Note: the PDK is modified. The flow below ran on IHP SG13G2 with a modified .lib file, in which the cells' delays, pin capacitances and power were randomly rescaled. The results are therefore not those of the original IHP SG13G2. The other PDK files (.lef, .gds, wire RC) are unchanged.

**config.mk**
```make
export PLATFORM = ihp-sg13g2
export DESIGN_NAME = display_seq_ctrl_flat
export DESIGN_NICKNAME = d
export VERILOG_FILES = /design/src/rtl/display_seq_ctrl_if.sv /design/src/rtl/display_seq_ctrl.sv /design/src/flat_wrapper.sv
export SDC_FILE = /design/constraint.sdc
export NUM_CORES = 1
export LEC_CHECK = 0
export BUFFER_PORTS_ARGS = -buffer_cell sg13g2_buf_2
export CORE_UTILIZATION = 40
export DETAILED_ROUTE_END_ITERATION = 12
export LIB_FILES = /design/modified/sg13g2_stdcell_typ_1p20V_25C.lib
export SETUP_SLACK_MARGIN = 0.1
export SLEW_MARGIN = 20
export SYNTH_ARGS = -nofsm -noshare
export SYNTH_HDL_FRONTEND = slang
export SYNTH_SLANG_ARGS = --single-unit
```
**constraint.sdc**
```tcl
create_clock -name clk -period 4.2 [get_ports clk]
set_input_delay 0.42 -clock clk [delete_from_list [all_inputs] [get_ports clk]]
set_output_delay 0.42 -clock clk [all_outputs]
set_load 0.01 [all_outputs]
```
**src/rtl/display_seq_ctrl_if.sv**
```systemverilog
// Button, ALU handshake and display-select bundle between the calculator
// front end and display_seq_ctrl.
interface display_seq_ctrl_if;
    logic       btn_next;
    logic       btn_calc;
    logic       btn_clear;
    logic       alu_done;
    logic [1:0] display_mode;
    logic [1:0] chosen_operand;
    logic       alu_start;
    logic       result_valid;
    logic       error;
    logic [2:0] state_dbg;

    modport master (
        output btn_next, btn_calc, btn_clear, alu_done,
        input  display_mode, chosen_operand, alu_start, result_valid, error, state_dbg
    );

    modport slave (
        input  btn_next, btn_calc, btn_clear, alu_done,
        output display_mode, chosen_operand, alu_start, result_valid, error, state_dbg
    );
endinterface

```
**src/rtl/display_seq_ctrl.sv**
```systemverilog
// Operand-entry / compute / display sequencer for the calculator (Moore FSM).
// Optional macro DISP_AUTO_CYCLE_EN rotates result/A/B pages while in SHOW_RES.
module display_seq_ctrl #(
    parameter int IDLE_TIMEOUT = 100000000,
    parameter int CALC_TIMEOUT = 1024,
    parameter int CYCLE_PERIOD = 50000000
) (
    input  logic              clk,
    input  logic              reset,
    display_seq_ctrl_if.slave bus
);
    typedef enum logic [2:0] {
        BLANK    = 3'd0,
        ENTER_A  = 3'd1,
        ENTER_B  = 3'd2,
        START    = 3'd3,
        WAIT     = 3'd4,
        SHOW_RES = 3'd5,
        ERROR    = 3'd6
    } state_t;

    localparam int IDLE_W = (IDLE_TIMEOUT > 1) ? $clog2(IDLE_TIMEOUT) : 1;
    localparam int CALC_W = (CALC_TIMEOUT > 1) ? $clog2(CALC_TIMEOUT) : 1;
    localparam logic [IDLE_W-1:0] IDLE_LAST = IDLE_W'(IDLE_TIMEOUT - 1);
    localparam logic [CALC_W-1:0] CALC_LAST = CALC_W'(CALC_TIMEOUT - 1);

    state_t            state_r, state_next_s;
    logic [IDLE_W-1:0] idle_cnt_r, idle_cnt_next_s;
    logic [CALC_W-1:0] wait_cnt_r, wait_cnt_next_s;
    logic              any_btn_s, idle_state_s, idle_timeout_s, wait_timeout_s;
    logic [1:0]        mode_next_s, oper_next_s;
    logic [1:0]        display_mode_r, chosen_operand_r;
    logic              alu_start_r, result_valid_r, error_r;

    // Next-state logic; btn_clear overrides everything, and a button beats a coincident idle timeout
    always_comb begin
        any_btn_s      = bus.btn_next | bus.btn_calc | bus.btn_clear;
        idle_state_s   = (state_r == ENTER_A) || (state_r == ENTER_B) || (state_r == SHOW_RES);
        idle_timeout_s = (idle_cnt_r == IDLE_LAST) && !any_btn_s;
        wait_timeout_s = (wait_cnt_r == CALC_LAST);
        state_next_s   = state_r;
        if (bus.btn_clear) begin
            state_next_s = BLANK;
        end else begin
            case (state_r)
                BLANK: begin
                    if (bus.btn_next) state_next_s = ENTER_A;
                    else              state_next_s = BLANK;
                end
                ENTER_A: begin
                    if (bus.btn_next)       state_next_s = ENTER_B;
                    else if (idle_timeout_s) state_next_s = BLANK;
                    else                    state_next_s = ENTER_A;
                end
                ENTER_B, SHOW_RES: begin
                    if (bus.btn_next)        state_next_s = ENTER_A;
                    else if (bus.btn_calc)   state_next_s = START;
                    else if (idle_timeout_s) state_next_s = BLANK;
                    else                     state_next_s = state_r;
                end
                START: state_next_s = WAIT;
                WAIT: begin
                    if (bus.alu_done)        state_next_s = SHOW_RES;
                    else if (wait_timeout_s) state_next_s = ERROR;
                    else                     state_next_s = WAIT;
                end
                ERROR: begin
                    if (bus.btn_next) state_next_s = BLANK;
                    else              state_next_s = ERROR;
                end
                default: state_next_s = BLANK;
            endcase
        end
    end

    // Saturating counters; both restart whenever the state changes
    always_comb begin
        wait_cnt_next_s = {CALC_W{1'b0}};
        idle_cnt_next_s = {IDLE_W{1'b0}};
        if ((state_next_s == state_r) && (state_r == WAIT)) begin
            if (wait_cnt_r == {CALC_W{1'b1}}) wait_cnt_next_s = wait_cnt_r;
            else                              wait_cnt_next_s = wait_cnt_r + CALC_W'(1'b1);
        end else begin
            wait_cnt_next_s = {CALC_W{1'b0}};
        end
        if ((state_next_s == state_r) && idle_state_s && !any_btn_s) begin
            if (idle_cnt_r == {IDLE_W{1'b1}}) idle_cnt_next_s = idle_cnt_r;
            else                              idle_cnt_next_s = idle_cnt_r + IDLE_W'(1'b1);
        end else begin
            idle_cnt_next_s = {IDLE_W{1'b0}};
        end
    end

`ifdef DISP_AUTO_CYCLE_EN
    localparam int CYC_W = (CYCLE_PERIOD > 1) ? $clog2(CYCLE_PERIOD) : 1;
    localparam logic [CYC_W-1:0] CYC_LAST = CYC_W'(CYCLE_PERIOD - 1);

    logic [CYC_W-1:0] cyc_cnt_r, cyc_cnt_next_s;
    logic [1:0]       page_r, page_next_s;

    // Page rotation result -> A -> B -> result, always restarting on the result page
    always_comb begin
        cyc_cnt_next_s = {CYC_W{1'b0}};
        page_next_s    = 2'd0;
        if ((state_next_s == SHOW_RES) && (state_r == SHOW_RES)) begin
            if (cyc_cnt_r == CYC_LAST) begin
                cyc_cnt_next_s = {CYC_W{1'b0}};
                page_next_s    = (page_r == 2'd2) ? 2'd0 : page_r + 2'd1;
            end else begin
                cyc_cnt_next_s = cyc_cnt_r + CYC_W'(1'b1);
                page_next_s    = page_r;
            end
        end else begin
            cyc_cnt_next_s = {CYC_W{1'b0}};
            page_next_s    = 2'd0;
        end
    end

    // Page counter registers
    always_ff @(posedge clk or posedge reset) begin
        if (reset) begin
            cyc_cnt_r <= {CYC_W{1'b0}};
            page_r    <= 2'd0;
        end else begin
            cyc_cnt_r <= cyc_cnt_next_s;
            page_r    <= page_next_s;
        end
    end
`endif

    // Display select decode from the next state so the registered outputs track it
    always_comb begin
        mode_next_s = 2'b00;
        oper_next_s = 2'b00;
        case (state_next_s)
            ENTER_A: begin mode_next_s = 2'b01; oper_next_s = 2'b01; end
            ENTER_B: begin mode_next_s = 2'b01; oper_next_s = 2'b10; end
            SHOW_RES: begin
`ifdef DISP_AUTO_CYCLE_EN
                case (page_next_s)
                    2'd1:    begin mode_next_s = 2'b01; oper_next_s = 2'b01; end
                    2'd2:    begin mode_next_s = 2'b01; oper_next_s = 2'b10; end
                    default: begin mode_next_s = 2'b10; oper_next_s = 2'b00; end
                endcase
`else
                mode_next_s = 2'b10;
                oper_next_s = 2'b00;
`endif
            end
            default: begin mode_next_s = 2'b00; oper_next_s = 2'b00; end
        endcase
    end

    // State, counter and output registers
    always_ff @(posedge clk or posedge reset) begin
        if (reset) begin
            state_r          <= BLANK;
            idle_cnt_r       <= {IDLE_W{1'b0}};
            wait_cnt_r       <= {CALC_W{1'b0}};
            display_mode_r   <= 2'b00;
            chosen_operand_r <= 2'b00;
            alu_start_r      <= 1'b0;
            result_valid_r   <= 1'b0;
            error_r          <= 1'b0;
        end else begin
            state_r          <= state_next_s;
            idle_cnt_r       <= idle_cnt_next_s;
            wait_cnt_r       <= wait_cnt_next_s;
            display_mode_r   <= mode_next_s;
            chosen_operand_r <= oper_next_s;
            alu_start_r      <= (state_next_s == START);
            result_valid_r   <= (state_next_s == SHOW_RES);
            error_r          <= (state_next_s == ERROR);
        end
    end

    assign bus.display_mode   = display_mode_r;
    assign bus.chosen_operand = chosen_operand_r;
    assign bus.alu_start      = alu_start_r;
    assign bus.result_valid   = result_valid_r;
    assign bus.error          = error_r;
    assign bus.state_dbg      = state_r;
endmodule

```
**src/flat_wrapper.sv**
```systemverilog
// flat-port wrapper written by rule: the top's interface ports become plain ports
module display_seq_ctrl_flat 
#(
    parameter int IDLE_TIMEOUT = 100000000,
    parameter int CALC_TIMEOUT = 1024,
    parameter int CYCLE_PERIOD = 50000000
)
  (clk, reset, bus_btn_next, bus_btn_calc, bus_btn_clear, bus_alu_done, bus_display_mode, bus_chosen_operand, bus_alu_start, bus_result_valid, bus_error, bus_state_dbg);
  display_seq_ctrl_if bus_i ();
  input  logic clk;
  input  logic reset;
  input wire logic [$bits(bus_i.btn_next)-1:0] bus_btn_next;
  input wire logic [$bits(bus_i.btn_calc)-1:0] bus_btn_calc;
  input wire logic [$bits(bus_i.btn_clear)-1:0] bus_btn_clear;
  input wire logic [$bits(bus_i.alu_done)-1:0] bus_alu_done;
  output wire logic [$bits(bus_i.display_mode)-1:0] bus_display_mode;
  output wire logic [$bits(bus_i.chosen_operand)-1:0] bus_chosen_operand;
  output wire logic [$bits(bus_i.alu_start)-1:0] bus_alu_start;
  output wire logic [$bits(bus_i.result_valid)-1:0] bus_result_valid;
  output wire logic [$bits(bus_i.error)-1:0] bus_error;
  output wire logic [$bits(bus_i.state_dbg)-1:0] bus_state_dbg;
  assign bus_i.btn_next = bus_btn_next;
  assign bus_i.btn_calc = bus_btn_calc;
  assign bus_i.btn_clear = bus_btn_clear;
  assign bus_i.alu_done = bus_alu_done;
  assign bus_display_mode = bus_i.display_mode;
  assign bus_chosen_operand = bus_i.chosen_operand;
  assign bus_alu_start = bus_i.alu_start;
  assign bus_result_valid = bus_i.result_valid;
  assign bus_error = bus_i.error;
  assign bus_state_dbg = bus_i.state_dbg;
  display_seq_ctrl #(.IDLE_TIMEOUT(IDLE_TIMEOUT), .CALC_TIMEOUT(CALC_TIMEOUT), .CYCLE_PERIOD(CYCLE_PERIOD)) u_core (.clk(clk), .reset(reset), .bus(bus_i));
endmodule
```
**ihp-sg13g2_excerpts/config.mk**
```make
# From ihp-sg13g2/config.mk (excerpt)
# The design's config.mk overrides what is set with ?=.
export DONT_USE_CELLS += \
sg13g2_lgcp_1 \
sg13g2_sighold \
sg13g2_slgcp_1 \
sg13g2_dfrbp_2
export MIN_ROUTING_LAYER    ?= Metal2
export MAX_ROUTING_LAYER    ?= Metal5
```
**ihp-sg13g2_excerpts/tech.lef**
```lef
# From ihp-sg13g2/lef/sg13g2_tech.lef (excerpt)
LAYER Metal2
  TYPE ROUTING ;
  DIRECTION VERTICAL ;
  PITCH 0.48 ;
  WIDTH 0.20 ;
END Metal2
LAYER Metal3
  TYPE ROUTING ;
  DIRECTION HORIZONTAL ;
  PITCH 0.42 ;
  WIDTH 0.20 ;
END Metal3
LAYER Metal4
  TYPE ROUTING ;
  DIRECTION VERTICAL ;
  PITCH 0.48 ;
  WIDTH 0.20 ;
END Metal4
LAYER Metal5
  TYPE ROUTING ;
  DIRECTION HORIZONTAL ;
  PITCH 0.42 ;
  WIDTH 0.20 ;
END Metal5
# From ihp-sg13g2/lef/sg13g2_stdcell.lef (excerpt)
SITE CoreSite
  CLASS CORE ;
  SIZE 0.48 BY 3.78 ;
END CoreSite
```
**ihp-sg13g2_excerpts/setRC.tcl**
```tcl
# From ihp-sg13g2/setRC.tcl (excerpt)
# kohm/um and pF/um, for estimates until the routed wires are extracted.
set_layer_rc -layer Metal2 -resistance 2.53519E-03 -capacitance 1.69121E-04
set_layer_rc -layer Metal3 -resistance 1.54329E-03 -capacitance 1.82832E-04
set_layer_rc -layer Metal4 -resistance 6.31424E-04 -capacitance 1.66454E-04
set_layer_rc -layer Metal5 -resistance 6.84051E-04 -capacitance 8.57431E-05
set_wire_rc -signal -resistance 2.07259E-03 -capacitance 1.73072E-04
set_wire_rc -clock -resistance 2.48603E-03 -capacitance 1.44812E-04
```
**ihp-sg13g2_excerpts/modified/cells.lib**
```liberty
/* modified .lib (not the original values) */
/* An excerpt, not the whole library; the values are the modified ones that the flow read. It holds,
   for a selection of cell families, the type with the most total area after synthesis (run 1). It
   also covers part of the worst setup path after synthesis (run 1). Some of that path's arcs have
   their delay table, with only the index points near the path's slews and loads. Where several
   tables fit an arc's edges, the slowest sets its delay; tables that set no delay on this path are
   left out. Further tables are examples, with their first few index points only. Everything else is
   left out. */
/* /design/modified/sg13g2_stdcell_typ_1p20V_25C.lib (modified) */
library (sg13g2_stdcell_typ_1p20V_25C) {
  delay_model : table_lookup;
  capacitive_load_unit (1,pf);
  leakage_power_unit : "1pW";
  time_unit : "1ns";
  voltage_unit : "1V";
  input_threshold_pct_fall : 50;
  input_threshold_pct_rise : 50;
  nom_voltage : 1.2;
  output_threshold_pct_fall : 50;
  output_threshold_pct_rise : 50;
  slew_lower_threshold_pct_fall : 20;
  slew_lower_threshold_pct_rise : 20;
  slew_upper_threshold_pct_fall : 80;
  slew_upper_threshold_pct_rise : 80;
  power_lut_template (POWER_7x7ds1) {
    variable_1 : input_transition_time;
    variable_2 : total_output_net_capacitance;
  }
  lu_table_template (TIMING_DELAY_7x7ds1) {
    variable_1 : input_net_transition;
    variable_2 : total_output_net_capacitance;
  }
  power_lut_template (passive_POWER_7x1ds1) {
    variable_1 : input_transition_time;
  }
  cell (sg13g2_a21oi_1) {
    area : 9.072;
    cell_leakage_power : 225.52;
    pin (Y) {
      direction : "output";
      function : "!((A1*A2)+B1)";
    }
    pin (A1) {
      direction : "input";
      capacitance : 0.00328517;
      rise_capacitance : 0.00325465;
      fall_capacitance : 0.00331569;
    }
    pin (A2) {
      direction : "input";
      capacitance : 0.00332394;
      rise_capacitance : 0.00337444;
      fall_capacitance : 0.00327344;
    }
    pin (B1) {
      direction : "input";
      capacitance : 0.00313734;
      rise_capacitance : 0.00321419;
      fall_capacitance : 0.00306049;
    }
  }
  cell (sg13g2_a221oi_1) {
    area : 14.5152;
    pin (Y) {
      direction : "output";
      function : "!((A1*A2)+(B1*B2)+C1)";
      timing () {
        related_pin : "A1";
        timing_sense : negative_unate;
        timing_type : combinational;
        when : "(A2 * B1 * !B2 * !C1)";
        cell_rise (TIMING_DELAY_7x7ds1) {
          index_1 ("0.174, 0.3294");
          index_2 ("0.001, 0.0234, 0.039");
          values ( \
            "0.142426, 0.331893, 0.459042", \
            "0.168414, 0.369796, 0.498627" \
          );
        }
      }
    }
    pin (A1) {
      direction : "input";
      capacitance : 0.00323354;
      rise_capacitance : 0.00320596;
      fall_capacitance : 0.00326112;
    }
    pin (A2) {
      direction : "input";
      capacitance : 0.00327269;
      rise_capacitance : 0.00332533;
      fall_capacitance : 0.00322007;
    }
    pin (B1) {
      direction : "input";
      capacitance : 0.00318774;
      rise_capacitance : 0.00317867;
      fall_capacitance : 0.00319681;
    }
    pin (B2) {
      direction : "input";
      capacitance : 0.00329244;
      rise_capacitance : 0.00336292;
      fall_capacitance : 0.00322197;
    }
    pin (C1) {
      direction : "input";
      capacitance : 0.00311293;
      rise_capacitance : 0.00319737;
      fall_capacitance : 0.00302849;
    }
  }
  cell (sg13g2_and3_1) {
    area : 12.7008;
    cell_leakage_power : 233.193;
    pin (X) {
      direction : "output";
      function : "(A*B*C)";
      timing () {
        related_pin : "A";
        timing_sense : positive_unate;
        timing_type : combinational;
        cell_rise (TIMING_DELAY_7x7ds1) {
          index_1 ("0.0186, 0.0966");
          index_2 ("0.001, 0.0234, 0.039");
          values ( \
            "0.122265, 0.225091, 0.284881", \
            "0.165512, 0.269032, 0.329214" \
          );
        }
      }
    }
    pin (A) {
      direction : "input";
      capacitance : 0.00220608;
      rise_capacitance : 0.00219988;
      fall_capacitance : 0.00221226;
    }
    pin (B) {
      direction : "input";
      capacitance : 0.00218754;
      rise_capacitance : 0.00222418;
      fall_capacitance : 0.00215089;
    }
    pin (C) {
      direction : "input";
      capacitance : 0.00219456;
      rise_capacitance : 0.00224165;
      fall_capacitance : 0.00214746;
    }
  }
  cell (sg13g2_buf_1) {
    area : 7.2576;
    cell_leakage_power : 221.737;
    pin (X) {
      direction : "output";
      function : "A";
    }
    pin (A) {
      direction : "input";
      capacitance : 0.00230866;
      rise_capacitance : 0.00233858;
      fall_capacitance : 0.00227873;
    }
  }
  cell (sg13g2_buf_4) {
    area : 14.5152;
    pin (X) {
      direction : "output";
      function : "A";
      timing () {
        related_pin : "A";
        timing_sense : positive_unate;
        timing_type : combinational;
        cell_fall (TIMING_DELAY_7x7ds1) {
          index_1 ("0.0966, 0.174, 0.3294");
          index_2 ("0.001, 0.0936, 0.156");
          values ( \
            "0.117817, 0.194765, 0.236737", \
            "0.14694, 0.226349, 0.268284", \
            "0.18838, 0.273505, 0.315585" \
          );
        }
      }
    }
    pin (A) {
      direction : "input";
      capacitance : 0.00377619;
      rise_capacitance : 0.00393638;
      fall_capacitance : 0.00361601;
    }
  }
  cell (sg13g2_dfrbpq_1) {
    area : 48.9888;
    cell_leakage_power : 622.83;
    pin (Q) {
      direction : "output";
      function : "IQ";
      timing () {
        related_pin : "CLK";
        timing_sense : non_unate;
        timing_type : rising_edge;
        cell_rise (TIMING_DELAY_7x7ds1) {
          index_1 ("0.0186, 0.0966, 0.174");
          index_2 ("0.001, 0.0234, 0.039");
          values ( \
            "0.140681, 0.1994, 0.238385", \
            "0.174495, 0.233732, 0.272821", \
            "0.197597, 0.256725, 0.295804" \
          );
        }
      }
    }
    pin (CLK) {
      direction : "input";
      capacitance : 0.0026035;
      rise_capacitance : 0.00279119;
      fall_capacitance : 0.00238453;
      internal_power () {
        rise_power (passive_POWER_7x1ds1) {
          index_1 ("0.0186, 0.0966");
          values ( \
            "0.00927931, 0.00895482" \
          );
        }
      }
    }
    pin (D) {
      direction : "input";
      capacitance : 0.00133444;
      rise_capacitance : 0.00132496;
      fall_capacitance : 0.00134394;
    }
    pin (RESET_B) {
      direction : "input";
      capacitance : 0.00478146;
      rise_capacitance : 0.00479079;
      fall_capacitance : 0.00477368;
    }
    ff (IQ,IQN) {
      clear : "RESET_B'";
      clocked_on : "CLK";
      next_state : "D";
    }
  }
  cell (sg13g2_inv_1) {
    area : 5.4432;
    cell_leakage_power : 115.926;
    pin (Y) {
      direction : "output";
      function : "!(A)";
      timing () {
        related_pin : "A";
        timing_sense : negative_unate;
        timing_type : combinational;
        cell_rise (TIMING_DELAY_7x7ds1) {
          index_1 ("0.0186, 0.0966, 0.174");
          index_2 ("0.001, 0.0234, 0.039");
          values ( \
            "0.0148066, 0.0611258, 0.0922586", \
            "0.02868, 0.0917129, 0.124086", \
            "0.0356107, 0.115942, 0.152091" \
          );
        }
      }
    }
    pin (A) {
      direction : "input";
      capacitance : 0.00235131;
      rise_capacitance : 0.00239374;
      fall_capacitance : 0.00230888;
    }
  }
  cell (sg13g2_mux2_1) {
    area : 18.144;
    cell_leakage_power : 408.923;
    pin (X) {
      direction : "output";
      function : "(!S*A0)+(S*A1)";
      timing () {
        related_pin : "A0";
        timing_sense : positive_unate;
        timing_type : combinational;
        cell_rise (TIMING_DELAY_7x7ds1) {
          index_1 ("0.0186, 0.0966, 0.174");
          index_2 ("0.001, 0.0234");
          values ( \
            "0.0653205, 0.123709", \
            "0.0946831, 0.153347", \
            "0.114664, 0.174066" \
          );
        }
      }
    }
    pin (A0) {
      direction : "input";
      capacitance : 0.00228005;
      rise_capacitance : 0.00231487;
      fall_capacitance : 0.00224523;
    }
    pin (A1) {
      direction : "input";
      capacitance : 0.00236538;
      rise_capacitance : 0.00240006;
      fall_capacitance : 0.0023307;
    }
    pin (S) {
      direction : "input";
      capacitance : 0.00414125;
      rise_capacitance : 0.0041792;
      fall_capacitance : 0.0041033;
    }
  }
  cell (sg13g2_nand4_1) {
    area : 10.8864;
    cell_leakage_power : 96.1504;
    pin (Y) {
      direction : "output";
      function : "!(A*B*C*D)";
      timing () {
        related_pin : "D";
        timing_sense : negative_unate;
        timing_type : combinational;
        cell_fall (TIMING_DELAY_7x7ds1) {
          index_1 ("0.174, 0.3294");
          index_2 ("0.001, 0.0234");
          values ( \
            "0.16445, 0.407467", \
            "0.198237, 0.46022" \
          );
        }
      }
    }
    pin (A) {
      direction : "input";
      capacitance : 0.00295716;
      rise_capacitance : 0.00298954;
      fall_capacitance : 0.00292477;
    }
    pin (B) {
      direction : "input";
      capacitance : 0.00310065;
      rise_capacitance : 0.00320019;
      fall_capacitance : 0.0030011;
    }
    pin (C) {
      direction : "input";
      capacitance : 0.00311994;
      rise_capacitance : 0.00323257;
      fall_capacitance : 0.00300731;
    }
    pin (D) {
      direction : "input";
      capacitance : 0.00308932;
      rise_capacitance : 0.00321491;
      fall_capacitance : 0.00296374;
    }
  }
  cell (sg13g2_nor3_2) {
    area : 16.3296;
    cell_leakage_power : 237.709;
    pin (Y) {
      direction : "output";
      function : "!(A+B+C)";
      internal_power () {
        related_pin : "C";
        rise_power (POWER_7x7ds1) {
          index_1 ("0.0186, 0.0966");
          index_2 ("0.001, 0.0468");
          values ( \
            "0.00694524, 0.00787539", \
            "0.00673295, 0.00733664" \
          );
        }
      }
    }
    pin (A) {
      direction : "input";
      capacitance : 0.00495333;
      rise_capacitance : 0.00489676;
      fall_capacitance : 0.0050099;
    }
    pin (B) {
      direction : "input";
      capacitance : 0.00494655;
      rise_capacitance : 0.00494513;
      fall_capacitance : 0.00494796;
    }
    pin (C) {
      direction : "input";
      capacitance : 0.00479179;
      rise_capacitance : 0.00493911;
      fall_capacitance : 0.00464446;
    }
  }
  cell (sg13g2_nor4_1) {
    area : 10.8864;
    pin (Y) {
      direction : "output";
      function : "!(A+B+C+D)";
      timing () {
        related_pin : "C";
        timing_sense : negative_unate;
        timing_type : combinational;
        cell_rise (TIMING_DELAY_7x7ds1) {
          index_1 ("0.0186, 0.0966");
          index_2 ("0.001, 0.0234");
          values ( \
            "0.123992, 0.462976", \
            "0.154389, 0.495791" \
          );
        }
      }
    }
    pin (A) {
      direction : "input";
      capacitance : 0.0025686;
      rise_capacitance : 0.00253906;
      fall_capacitance : 0.00259814;
    }
    pin (B) {
      direction : "input";
      capacitance : 0.00258258;
      rise_capacitance : 0.00257473;
      fall_capacitance : 0.00259042;
    }
    pin (C) {
      direction : "input";
      capacitance : 0.0025562;
      rise_capacitance : 0.00256811;
      fall_capacitance : 0.00254429;
    }
    pin (D) {
      direction : "input";
      capacitance : 0.00243603;
      rise_capacitance : 0.00251504;
      fall_capacitance : 0.00235703;
    }
  }
  cell (sg13g2_o21ai_1) {
    area : 9.072;
    cell_leakage_power : 220.354;
    pin (Y) {
      direction : "output";
      function : "!((A1+A2)*B1)";
      timing () {
        related_pin : "A1";
        timing_sense : negative_unate;
        timing_type : combinational;
        cell_rise (TIMING_DELAY_7x7ds1) {
          index_1 ("0.0186, 0.0966");
          index_2 ("0.001, 0.0234");
          values ( \
            "0.062831, 0.210209", \
            "0.0896274, 0.24067" \
          );
        }
      }
    }
    pin (A1) {
      direction : "input";
      capacitance : 0.00354013;
      rise_capacitance : 0.00363739;
      fall_capacitance : 0.00344287;
    }
    pin (A2) {
      direction : "input";
      capacitance : 0.00350763;
      rise_capacitance : 0.00370392;
      fall_capacitance : 0.00331134;
    }
    pin (B1) {
      direction : "input";
      capacitance : 0.00337011;
      rise_capacitance : 0.0034646;
      fall_capacitance : 0.00327562;
    }
  }
  cell (sg13g2_or2_1) {
    area : 9.072;
    cell_leakage_power : 199.917;
    pin (X) {
      direction : "output";
      function : "(A+B)";
    }
    pin (A) {
      direction : "input";
      capacitance : 0.00234531;
      rise_capacitance : 0.00233634;
      fall_capacitance : 0.00235428;
    }
    pin (B) {
      direction : "input";
      capacitance : 0.00218226;
      rise_capacitance : 0.00223151;
      fall_capacitance : 0.00213301;
    }
  }
  cell (sg13g2_or3_1) {
    area : 12.7008;
    pin (X) {
      direction : "output";
      function : "(A+B+C)";
      timing () {
        related_pin : "A";
        timing_sense : positive_unate;
        timing_type : combinational;
        cell_fall (TIMING_DELAY_7x7ds1) {
          index_1 ("0.0186, 0.0966, 0.174");
          index_2 ("0.001, 0.0234");
          values ( \
            "0.0970644, 0.151774", \
            "0.11678, 0.171603", \
            "0.130544, 0.18623" \
          );
        }
      }
    }
    pin (A) {
      direction : "input";
      capacitance : 0.00246452;
      rise_capacitance : 0.00247457;
      fall_capacitance : 0.00245448;
    }
    pin (B) {
      direction : "input";
      capacitance : 0.00240125;
      rise_capacitance : 0.00243616;
      fall_capacitance : 0.00236634;
    }
    pin (C) {
      direction : "input";
      capacitance : 0.00228293;
      rise_capacitance : 0.00237442;
      fall_capacitance : 0.00219144;
    }
  }
  cell (sg13g2_xor2_1) {
    area : 14.5152;
    cell_leakage_power : 210.691;
    pin (X) {
      direction : "output";
      function : "(A^B)";
      timing () {
        related_pin : "A";
        timing_sense : non_unate;
        timing_type : combinational;
        cell_rise (TIMING_DELAY_7x7ds1) {
          index_1 ("0.0186, 0.0966");
          index_2 ("0.001, 0.0234");
          values ( \
            "0.0569644, 0.184947", \
            "0.0847194, 0.217054" \
          );
        }
      }
      internal_power () {
        related_pin : "B";
        rise_power (POWER_7x7ds1) {
          index_1 ("0.0186, 0.0966");
          index_2 ("0.001, 0.0234, 0.039");
          values ( \
            "0.0071989, 0.00677472, 0.00655542", \
            "0.00649292, 0.00643668, 0.00629499" \
          );
        }
      }
    }
    pin (A) {
      direction : "input";
      capacitance : 0.00580272;
      rise_capacitance : 0.00587179;
      fall_capacitance : 0.00573365;
    }
    pin (B) {
      direction : "input";
      capacitance : 0.00518697;
      rise_capacitance : 0.00526894;
      fall_capacitance : 0.00510499;
    }
  }
}
```
# results with the modified .lib
* Word level (Yosys, flattened, before mapping) *
Cells that the tools add are included.

storage, ports and cells
  input bits = 6
  register bits after elaboration = 47
  memory bits (read-only) = 0
  bits in writable memories = 0
  memories kept = 0
  latch bits = 0
  logic and storage cells = 56

cells by class
  divide/modulo/power cells = 0
  bitwise gates (word level) = 2
  multipliers = 0
  $lt $le $gt $ge = 0
  mux-type cells = 17
  $add $sub $neg = 2
  reduce and logical (&&, ||, !) cells = 10
  equal/unequal tests = 17
  shifts and indexed selects = 0

operators by type and width
  operator                                        number
  == test 27 bit (second input constant)          2
  two-way mux 27 bit                              2
  adder 27 x 1 -> 27 bit (second input constant)  1
  two-way mux 3 bit                               7
  two-way mux 10 bit                              2
  case mux 3 bit (6 select lines)                 1
  == test 3 bit (second input constant)           5
  == test 3 x 2 -> 1 bit (second input constant)  4
  adder 10 x 1 -> 10 bit (second input constant)  1
  == test 10 bit (second input constant)          1
  case mux 2 bit (2 select lines)                 2
  == test 3 x 1 -> 1 bit (second input constant)  2
  logical AND 1 bit                               4
  != test 2 bit (second input constant)           2
  OR reduction 2 bit                              2
  == test 3 bit                                   1
  logical NOT 3 bit                               1
  logical OR 1 bit                                2
  two-way mux 1 bit                               2
  two-way mux 2 bit                               1
  OR 1 bit                                        2
  logical NOT 1 bit                               1

* Longest topological paths before layout *
Gate-level depths: netlist (run 1).

  depth after elaboration = 13
  gate-level depth with buffers = 10

* Worst setup path after synthesis (run 1) *
OpenSTA, ideal clock, no wires.

  kind = input-to-reg
  start point = input port bus_btn_calc
  end point = register u_core.wait_cnt_r[4]
  setup time = 111 ps
  setup slack = 2412 ps
  stages on the path = 7
  data arrival time = 1677 ps
  cells stage by stage = or3_1 -> nor4_1 -> nand4_1 -> a221oi_1 -> nand4_1 -> buf_4 -> nor2_2

between the ends
  cells in the longest elaborated chain, start to end = 12
  elaborated cells on any way between the ends = 15
  classes of those cells = 2 x eq/ne; 8 x mux; 2 x bitwise; 3 x reduce/logical

ends and longest elaborated chain
  item                                 line                     RTL
  start: declaration                   flat_wrapper.sv:13       input wire logic [$bits(bus_i.btn_calc)-1:0] bus_btn_calc;
  OR 1 bit (2 in series)               display_seq_ctrl.sv:37   any_btn_s = bus.btn_next | bus.btn_calc | bus.btn_clear;
  logical NOT 1 bit                    display_seq_ctrl.sv:39   idle_timeout_s = (idle_cnt_r == IDLE_LAST) && !any_btn_s;
  logical AND 1 bit                    display_seq_ctrl.sv:39
  two-way mux 3 bit                    display_seq_ctrl.sv:58   else if (idle_timeout_s) state_next_s = BLANK;
  two-way mux 3 bit                    display_seq_ctrl.sv:57   else if (bus.btn_calc) state_next_s = START;
  two-way mux 3 bit                    display_seq_ctrl.sv:56   if (bus.btn_next) state_next_s = ENTER_A;
  case mux 3 bit (6 select lines) *    display_seq_ctrl.sv:45   case (state_r)
  two-way mux 3 bit *                  display_seq_ctrl.sv:42   if (bus.btn_clear) begin
  == test 3 bit *                      display_seq_ctrl.sv:80   if ((state_next_s == state_r) && (state_r == WAIT)) begin
  logical AND 1 bit *                  display_seq_ctrl.sv:80
  two-way mux 10 bit *                 display_seq_ctrl.sv:80
  named net u_core.wait_cnt_next_s[4]  display_seq_ctrl.sv:29   logic [CALC_W-1:0] wait_cnt_r, wait_cnt_next_s;
  end signal: assignment               display_seq_ctrl.sv:159  wait_cnt_r <= {CALC_W{1'b0}};
  end signal: assignment               display_seq_ctrl.sv:168  wait_cnt_r <= wait_cnt_next_s;
  end: declaration                     display_seq_ctrl.sv:29

The timed path passes the listed nets; every way through them passes the cells marked *.
A chain may end at the register's enable or synchronous reset.

* Final worst setup path (run 1) *
  start point = register u_core.idle_cnt_r[16]
  end point = register u_core.wait_cnt_r[4]

between the ends
  cells in the longest elaborated chain, start to end = 10
  elaborated cells on any way between the ends = 13
  classes of those cells = 3 x eq/ne; 8 x mux; 2 x reduce/logical

ends and longest elaborated chain
  item                                 line                     RTL
  start: declaration                   display_seq_ctrl.sv:28   logic [IDLE_W-1:0] idle_cnt_r, idle_cnt_next_s;
  start signal: assignment             display_seq_ctrl.sv:158  idle_cnt_r <= {IDLE_W{1'b0}};
  start signal: assignment             display_seq_ctrl.sv:167  idle_cnt_r <= idle_cnt_next_s;
  == test 27 bit *                     display_seq_ctrl.sv:39
  logical AND 1 bit *                  display_seq_ctrl.sv:39
  two-way mux 3 bit                    display_seq_ctrl.sv:58
  two-way mux 3 bit                    display_seq_ctrl.sv:57
  two-way mux 3 bit                    display_seq_ctrl.sv:56
  case mux 3 bit (6 select lines) *    display_seq_ctrl.sv:45
  two-way mux 3 bit *                  display_seq_ctrl.sv:42
  == test 3 bit *                      display_seq_ctrl.sv:80
  logical AND 1 bit *                  display_seq_ctrl.sv:80
  two-way mux 10 bit *                 display_seq_ctrl.sv:80
  named net u_core.wait_cnt_next_s[4]  display_seq_ctrl.sv:29

Marks and branches as above.

* Use of the excerpt's cells after synthesis (run 1) *
instances and area
  cell                           number  area (um2)
  dfrbpq_1                       46      2253.5
  xor2_1                         15      217.7
  nor3_2                         10      163.3
  nand4_1                        12      130.6
  o21ai_1                        11      99.8
  a21oi_1                        9       81.6
  and3_1                         6       76.2
  inv_1                          14      76.2
  nor4_1                         7       76.2
  buf_1                          7       50.8
  or2_1                          4       36.3
  a221oi_1                       2       29.0
  buf_4                          2       29.0
  or3_1                          2       25.4
  mux2_1                         1       18.1
  types not in the excerpt (17)  123     1208.2
  all cells                      271     4572.1

* Cell delays on the worst setup path before layout (run 1) *
OpenSTA, ideal clock, no wires.

start of the path
  kind = input-to-reg
  input arrival = 0.4200 ns

arc by arc
  cell      timing arc  transitions  slew at the input (ns)  fanout  output load (pF)  cell delay (ns)  output arrival (ns)
  or3_1     A->X        fall->fall   0.0000                  2       0.0052            0.1026           0.5226
  nor4_1    C->Y        fall->rise   0.0297                  2       0.0054            0.1955           0.7181
  nand4_1   C->Y        rise->fall   0.1946                  3       0.0100            0.2648           0.9829
  a221oi_1  A1->Y       fall->rise   0.2122                  4       0.0135            0.2564           1.2393
  nand4_1   D->Y        rise->fall   0.2178                  1       0.0036            0.2030           1.4423
  buf_4     A->X        fall->fall   0.1168                  10      0.0496            0.1661           1.6084
  nor2_2    A->Y        fall->rise   0.0639                  1       0.0013            0.0686           1.6770

at the end point
  data arrival time = 1.6770 ns
  data required time = 4.0886 ns
  setup slack = 2.4116 ns

# results with the modified .lib
==> results of run 1 <==
==> cells in the final DEF (no fill, tap or decap), types with 11 or more instances in the layout <==
cell type  Yosys  layout
dfrbpq_1      46      46
nor2_1        22      22
buf_2          1      17
nand2_1       16      16
xor2_1        15      15
inv_1         14      14
buf_1          7      14
nand3_1       13      13
nand4_1       12      12
xnor2_1       12      12
nor3_1        11      11
nor2b_1       11      11
o21ai_1       11      11
==> power by group through the flow <==
| stage | logic, uW | registers (uW) | clock network (uW) |
|---|---|---|---|
| 4_1_cts | 39.0 | 501 | 156 |
| 3_5_place_dp | 38.9 | 509 | 0 |
| 2_1_floorplan | 24.3 | 511 | 0 |
| 3_3_place_gp | 38.2 | 509 | 0 |
| 6_report | 38.3 | 502 | 151 |
| 5_1_grt | 43.5 | 501 | 172 |
==> worst min path at each step <==
stage / from / end / slack (ns) / cells past startpoint
2_1_floorplan: u_core.wait_cnt_r[9] / u_core.wait_cnt_r[9] / 0.25 / 2
3_3_place_gp: u_core.wait_cnt_r[9] / u_core.wait_cnt_r[9] / 0.26 / 2
3_5_place_dp: u_core.wait_cnt_r[9] / u_core.wait_cnt_r[9] / 0.26 / 2
4_1_cts: u_core.wait_cnt_r[9] / u_core.wait_cnt_r[9] / 0.28 / 2
5_1_grt: bus_btn_clear / u_core.bus.state_dbg[2] / 0.28 / 2
6_report: u_core.wait_cnt_r[9] / u_core.wait_cnt_r[9] / 0.27 / 2
==> cell type report <==
| class | count | area, um2 | area share (%) |
|---|---|---|---|
| clock buffer | 11 | 149 | 3.06 |
| inverter | 14 | 76.2 | 1.56 |
| multi-input combinational | 201 | 2150 | 44.2 |
| sequential | 46 | 2250 | 46.3 |
| timing repair buffer | 29 | 238 | 4.88 |
==> critical path: cells and delay by family, from the launching register on <==
| family | cells | cell delay (ns) |
|---|---|---|
| compound gates | 1 | 0.33 |
| buf+inv | 1 | 0.30 |
| flops | 1 | 0.20 |
| simple gates | 5 | 1.30 |
==> state kept, by name, summed over array words and instances (netlist names) <==
register                   flops
u_core.wait_cnt_r             10
u_core.bus.alu_start           1
u_core.bus.display_mode        2
u_core.bus.state_dbg           3
u_core.bus.chosen_operand      2
u_core.idle_cnt_r             27
u_core.bus.error               1
==> through the flow <==
| step | util (%) | setup WS [ns] | cell area (um2) | hold WS, ns | total power, uW |
|---|---|---|---|---|---|
| global placement | 43.4 | 1.90 | 4720 | 0.264 | 547 |
| finish | 44.8 | 1.96 | 4870 | 0.272 | 690 |
| global route | 44.8 | 1.65 | 4870 | 0.283 | 717 |
| detailed placement | 43.4 | 1.77 | 4720 | 0.263 | 548 |
| floorplan | - | 2.41 | 4570 | 0.250 | 535 |
| CTS | 44.8 | 1.94 | 4870 | 0.276 | 696 |
==> cells by family (layout without fill, tap and decap cells) <==
family	after synthesis	in the layout	share of synthesized area, %
buf+inv	24	54	3.61
mux	1	1	0.397
flops	46	46	49.3
xor+xnor	27	27	8.57
compound gates	30	30	6.66
simple gates	143	143	31.5
==> routing by layer <==
layer / vias up / global-route usage, % / part of all wire [%]
Metal1: 1035 / - / -
Metal2: 889 / 13.2 / 53
Metal3: 31 / 7.58 / 45
Metal4: 0 / 0 / 2.0
Metal5: - / 0 / 0
==> flow_summary.ini, run 1 <==
[outcome]
outcome = completed

[clock_tree]
cts_made_buffers = 9
insertion_delay_ns = 0.28
cts_resized = 0
clock-sinks = 46
clkTransAtPathRegs_ns = 0.05
cts_tree = done
postCtsHoldBufs = 0
cts-root-buf = buf_4
cts_setup_buffers = 0
cts_max_path_buffers = 2
h-tree-depth = 3

[pwr]
p_int_uw = 575
p_per_area_nw_per_um2 = 142
sw_frac_of_total_pct = 16.6
p_leak_uw = 0.751
p_sw_uw = 115
combPwrFrac_pct = 5.6
power_frac_seq_pct = 72.6
ir_drop_v = 0.00208
power_frac_clock_pct = 21.8

[placement]
hpwl_um = 5060
numPortBuffers = 15
place_inst = 290
gp_congestion = 0.443

[grt]
overflow = 0
grt.total_usage_pct = 5.04
grt_start_max_net_pins = 9
grt_pass1_wl_um = 11500
antenna_found_initial = 0
grt_pass1_vias = 1995

[synth]
synth-seq-cells = 46
synth_seq_area_share_pct = 49.3
post-synth-top-count-cell = dfrbpq_1
yosysWarnings = 1
synth_area_leaders = dfrbpq_1 49%, xor2_1 4.8%, xnor2_1 3.8%
synthTopCellsByCount = 46 x dfrbpq_1, 22 x nor2_1, 16 x nand2_1
synth_ff_type = dfrbpq_1
synth.top_cell.area_share_pct = 49.3
synth_cell_types = 32
synth_area_per_cell_um2 = 16.9
synth_top_area_cell = dfrbpq_1
synth_fp_nets = 277
syn_inst = 271
syn_area_um2 = 4570

[floorplanning]
taps = 0
fp.dieW_um = 142
num_rows = 27
start_util_pct = 42.0
coreArea_um2 = 10900
top_level_ports = 16
die_h_um = 142
die-area_um2 = 20100

[min_path]
hp-class = register to register

[worst_setup_path]
cp-end-kind = register
worst-path-max-fanout = 8
cp-endpoint = u_core.wait_cnt_r[4]
crit_chain = nand4_1, nor3_2, nand4_1, a221oi_1, nand4_1, buf_1, nor2_2
slowest_delay_ns = 0.39
start_kind = register
worstReg2RegStart = u_core.idle_cnt_r[16]
cp_slowest_cell = nand4_1
ff2ff_setup_slack_ns = 1.96
cp-startpoint = u_core.idle_cnt_r[16]
required_ns = 4.36
r2r_cells = 7
r2r-end = u_core.wait_cnt_r[4]
crit_type = register to register
critPathMostFrequentCell = nand4_1
worst_ep_arrival_time_ns = 2.40

[timing]
rsz0062_at_grt = no
finalMaxSlewViolations = 0
fin_crit_ns = 2.24
max_slew_margin_pct = 84.0
hold_viol = 0
tns_ns = 0
tightest_slew_ns = 0.402
fin_crit_sh_pct = 53.4
finClkSkew_ns = 0.00571
drv_fanout = 0
finalSetupViolations = 0
fmax_ghz = 0.446

[finish]
area_growth_pct = 6.51
finalNonFillerCells = 301
finalNetCount = 307
diodes = 0
fillers = 647
drive_gt1_share_pct = 16.6

[detailed_routing]
ant_nets = 0
drc_errors = 0
wl_metal4_um = 136
metal3_length_um = 3020
vias = 1955
drt_wl_total_um = 6710
wl_metal2_um = 3550
drt_first_iter_violations = 121
first_pass_iters = 4
viasPerCell = 6.50
wire_per_inst_um = 22.3

[job]
max_cap_violations = 0
Note: power is estimated with default switching activity, not from simulation.
==> inputs of run 2 (changes only) <==
clock period = 2.2 ns   (was 4.2 ns; I/O delays follow)
# results with the modified .lib
==> run 2 against run 1 <==
- wire length is 5.1% higher
- clock-buffer cell count stayed put
- die area stayed put
- critical path type unchanged
- critical endpoint is now u_core.idle_cnt_r[24]
- largest power group unchanged
==> flow_summary.ini, run 2 (synthesis gave the netlist of run 1 again) <==
[timing]
fin_crit_sh_pct = 84.7
finalMaxSlewViolations = 0
finalWorstSetupSlack_ns = 0.337
finalSetupViolations = 0
rsz0062_at_grt = no
max_slew_margin_pct = 85.0
drv_fanout = 0
finClkSkew_ns = 0.00855
tns_ns = 0
fin_crit_ns = 1.86
hold_viol = 0
fmax_ghz = 0.537
tightest_slew_ns = 0.376

[floorplanning]
die-area_um2 = 20100
coreArea_um2 = 10900
fp.dieW_um = 142
taps = 0
num_rows = 27
die_h_um = 142
top_level_ports = 16
start_util_pct = 42.0

[finish]
regMostFlops = u_core.idle_cnt_r
finalNetCount = 322
diodes = 0
fin_util_pct = 45.9
drive_gt1_share_pct = 16.8
largest_reg_flops = 27
fillers = 669
area_growth_pct = 9.13
mostFrequentLayoutCell = dfrbpq_1
layout_common_cells = 46 x dfrbpq_1, 26 x buf_1, 22 x nor2_1

[clock_tree]
cts-root-buf = buf_4
clock-sinks = 46
cts_made_buffers = 9
cts_tree = done
h-tree-depth = 3
clkTransAtPathRegs_ns = 0.06
cts_resized = 0
postCtsHoldBufs = 0
cts_max_path_buffers = 2
insertion_delay_ns = 0.28

[pwr]
ir_drop_v = 0.00308
p_leak_uw = 0.728
p_per_area_nw_per_um2 = 267

[worst_setup_path]
start_kind = register
cp-startpoint = u_core.idle_cnt_r[1]
required_ns = 2.36
worstReg2RegStart = u_core.idle_cnt_r[1]
r2r_cells = 9
cp-end-kind = register
ff2ff_setup_slack_ns = 0.34
worst_ep_arrival_time_ns = 2.02
crit_chain = nand3_1, nor4_2, and4_1, a21o_2, nand2b_1, inv_1, xnor2_1, buf_1, nor3_2
cp-endpoint = u_core.idle_cnt_r[24]
cp_slowest_cell = and4_1
crit_type = register to register
slowest_delay_ns = 0.31
worst-path-max-fanout = 5
r2r-end = u_core.idle_cnt_r[24]

[detailed_routing]
first_pass_iters = 4
drt_first_iter_violations = 130
drc_errors = 0
viasPerCell = 6.34
ant_nets = 0
vias = 2003
drt_wl_total_um = 7050
wire_per_inst_um = 22.3

[grt]
grt_pass1_wl_um = 11800
grt.total_usage_pct = 5.15
grt_start_max_net_pins = 9
grt_pass1_vias = 2065
overflow = 0
antenna_found_initial = 0

[placement]
gp_congestion = 0.443
numPortBuffers = 15
hpwl_um = 5340
pre_cts_slack_ns = 0.200

[min_path]
min_path_cells = 2
hp-class = input pin to register

[job]
max_cap_violations = 0

[outcome]
outcome = completed
run 2: cell count changes in the layout (fill, tap and decap cells not counted):
cell,previous run,this run
buf_1,14,26
buf_2,17,19
buf_4,9,10
run 2: worst min path at each step:
| stage | startpoint | endpoint |
|---|---|---|
| 2_1_floorplan | u_core.wait_cnt_r[9] | u_core.wait_cnt_r[9] |
| 3_3_place_gp | u_core.wait_cnt_r[9] | u_core.wait_cnt_r[9] |
| 3_5_place_dp | u_core.wait_cnt_r[9] | u_core.wait_cnt_r[9] |
| 4_1_cts | bus_btn_clear | u_core.bus.state_dbg[2] |
| 6_report | bus_btn_clear | u_core.bus.state_dbg[2] |
| 5_1_grt | bus_btn_clear | u_core.bus.state_dbg[2] |
run 2: timing repair:
action,4_1_cts,5_1_grt
setup buffers,0,5
setup endpoints to repair,0,22
hold endpoints to repair,0,0
run 2: cell type report:
type	instances	area [um2]	share of cell area, %
Inverter	14	76.2	1.53
Clock buffer	11	149	2.98
Timing Repair Buffer	44	357	7.16
Sequential cell	46	2250	45.2
Multi-Input combinational cell	201	2150	43.2
run 2: critical path, delay by kind of cell, from the launching register on:
kind	cells	cell delay, ns
xor+xnor	1	0.16
flops	1	0.20
buf+inv	2	0.24
simple gates	5	1.02
compound gates	1	0.15
run 2: through the flow:
stage	total power, uW	hold slack [ns]	std cells	area (um2)
detailed placement	1050	0.264	300	4800
finish	1330	0.108	316	4990
CTS	1340	0.0914	311	4950
global route	1380	0.0810	316	4990
floorplan	1020	0.250	271	4570
global placement	1050	0.263	300	4800
run 2: layer usage:
layer   track usage, %  wire, um  vias up
Metal5               0         0        -
Metal4               0        94        0
Metal3            8.80      3220       25
Metal2            12.1      3740      909
Metal1               -         -     1069
run 2: where the power goes:
part,switching (uW),internal (uW)
registers,3.97,954
logic,51.6,25.2
clock network,178,120
==> inputs of run 3 (changes only) <==
clock period = 1.8 ns   (was 2.2 ns; I/O delays follow)
# results with the modified .lib
==> run 3 against run 2 <==
- the flow now finishes with violations (negative setup slack)
- clock skew is 0.0042 ns higher
- die area stayed put
- non-clock buffer count is 40 higher
- first-iteration DRC count is 25% higher
- via count is 8.8% higher
- maximum frequency is 4.0% lower
- worst setup slack worse by 0.48 ns
- critical endpoint is now u_core.wait_cnt_r[0]
- largest power group unchanged
- highest routed layer unchanged
==> flow_summary.ini, run 3 (synthesis gave the netlist of run 1 again) <==
[outcome]
outcome = finished with violations
violations = negative setup slack

[timing]
finalSetupViolations = 12
drv_fanout = 0
tns_ns = -1.23
fin_crit_sh_pct = 108
fmax_ghz = 0.516
finalMaxSlewViolations = 0
hold_viol = 0
finClkSkew_ns = 0.0127
finalWorstSetupSlack_ns = -0.140
fin_crit_ns = 1.94
tightest_slew_ns = 0.369
rsz0062_at_grt = yes
max_slew_margin_pct = 85.3

[finish]
finalNetCount = 362
fin_util_pct = 50.0
largest_reg_flops = 27
diodes = 0
design_area_um2 = 5440
area_growth_pct = 19.0
drive_gt1_share_pct = 22.2
mostFrequentLayoutCell = buf_1
regMostFlops = u_core.idle_cnt_r
layout_common_cells = 49 x buf_1, 46 x dfrbpq_1, 31 x buf_2

[detailed_routing]
drc_errors = 0
ant_nets = 0
wire_per_inst_um = 21.9
viasPerCell = 6.12
drt_first_iter_violations = 162
first_pass_iters = 5
vias = 2179
drt_wl_total_um = 7800

[worst_setup_path]
r2r-end = u_core.wait_cnt_r[0]
r2r_cells = 10
cp_slowest_cell = nor4_2
slowest_delay_ns = 0.25
worst_ep_arrival_time_ns = 2.10
worstReg2RegStart = u_core.idle_cnt_r[0]
crit_chain = nand3_1, buf_1, nor4_2, nand4_1, buf_2, a221oi_1, nand4_1, buf_2, buf_8, nor2_2
cp-end-kind = register
crit_type = register to register
start_kind = register
required_ns = 1.96
critPathBufInv = 4
cp_top_family = simple AND/OR/NAND/NOR gates
ff2ff_setup_slack_ns = -0.14
cp-startpoint = u_core.idle_cnt_r[0]
worst-path-max-fanout = 8

[clock_tree]
cts-root-buf = buf_4
insertion_delay_ns = 0.28
postCtsHoldBufs = 0
cts_tree = done
clock-sinks = 46
cts_max_path_buffers = 2
clkTransAtPathRegs_ns = 0.06
h-tree-depth = 3
cts_made_buffers = 9

[job]
max_cap_violations = 0

[grt]
antenna_found_initial = 0
overflow = 0
grt.total_usage_pct = 5.73
grt_pass1_wl_um = 13100
grt_start_max_net_pins = 9
grt_pass1_vias = 2244

[floorplanning]
taps = 0
top_level_ports = 16
fp.dieW_um = 142
start_util_pct = 42.0
die_h_um = 142
die-area_um2 = 20100
coreArea_um2 = 10900
num_rows = 27

[placement]
place_area_um2 = 4910
gp_congestion = 0.443
hpwl_um = 5650
numPortBuffers = 15

[min_path]
hp-class = input pin to asynchronous set/reset pin

[pwr]
p_leak_uw = 0.683
ir_drop_v = 0.00266
p_per_area_nw_per_um2 = 303
[run 3: cell types whose count changed in the layout (fill, tap and decap cells not counted), sizes merged]
cell | previous run | this run
buf | 55 | 95
[run 3: worst max-delay path by stage]
stage | to | slack [ns] | cells past startpoint
floorplan | u_core.wait_cnt_r[4] | 0.18 | 7
global placement | u_core.wait_cnt_r[7] | -0.08 | 8
detailed placement | u_core.wait_cnt_r[6] | -0.12 | 8
CTS | u_core.wait_cnt_r[0] | 0.04 | 8
global route | u_core.wait_cnt_r[6] | -0.26 | 10
finish | u_core.wait_cnt_r[0] | -0.14 | 10
[run 3: layer usage]
| metal | vias to the layer above | share of wire (%) | wire (um) | GRT usage, % |
|---|---|---|---|---|
| Metal3 | 53 | 41 | 3220 | 8.41 |
| Metal1 | 1141 | - | - | - |
| Metal2 | 985 | 55 | 4280 | 15.2 |
| Metal4 | 0 | 3.9 | 305 | 0.0461 |
| Metal5 | - | 0 | 0 | 0 |
[run 3: per-stage QoR]
stage	hold WS (ns)	setup WS, ns	power (uW)	std cells
after floorplan	0.238	0.178	1250	271
after global placement	0.259	-0.0806	1280	315
after CTS	0.164	0.0367	1650	348
final	0.166	-0.140	1650	356
after global routing	0.157	-0.262	1710	356
after detailed placement	0.268	-0.124	1280	315
[run 3: timing repair]
item | in CTS | in global routing
setup buffers | 22 | 8
gates resized for setup | 7 | 22
pin swaps | 27 | 16
endpoints found under the setup margin | 36 | 42
[run 3: worst register-to-register path, stage delays in order, from the launching register on]
cell and delay (ns):
dfrbpq_1 0.17, nand3_1 0.14, buf_1 0.12, nor4_2 0.25
nand4_1 0.22, buf_2 0.16, a221oi_1 0.21, nand4_1 0.20
buf_2 0.17, buf_8 0.12, nor2_2 0.06
[run 3: layout make-up]
class	count	area, um2
clock buffers	11	149
fillers	646	5440
inverters	14	76.2
multi-input cells	201	2200
flip-flops and latches	46	2250
repair buffers	84	760
[run 3: power breakdown]
part           internal (uW)  switching, uW
sequential              1170           4.50
combinational           43.3           71.2
clock                    147            212
total                   1360            288
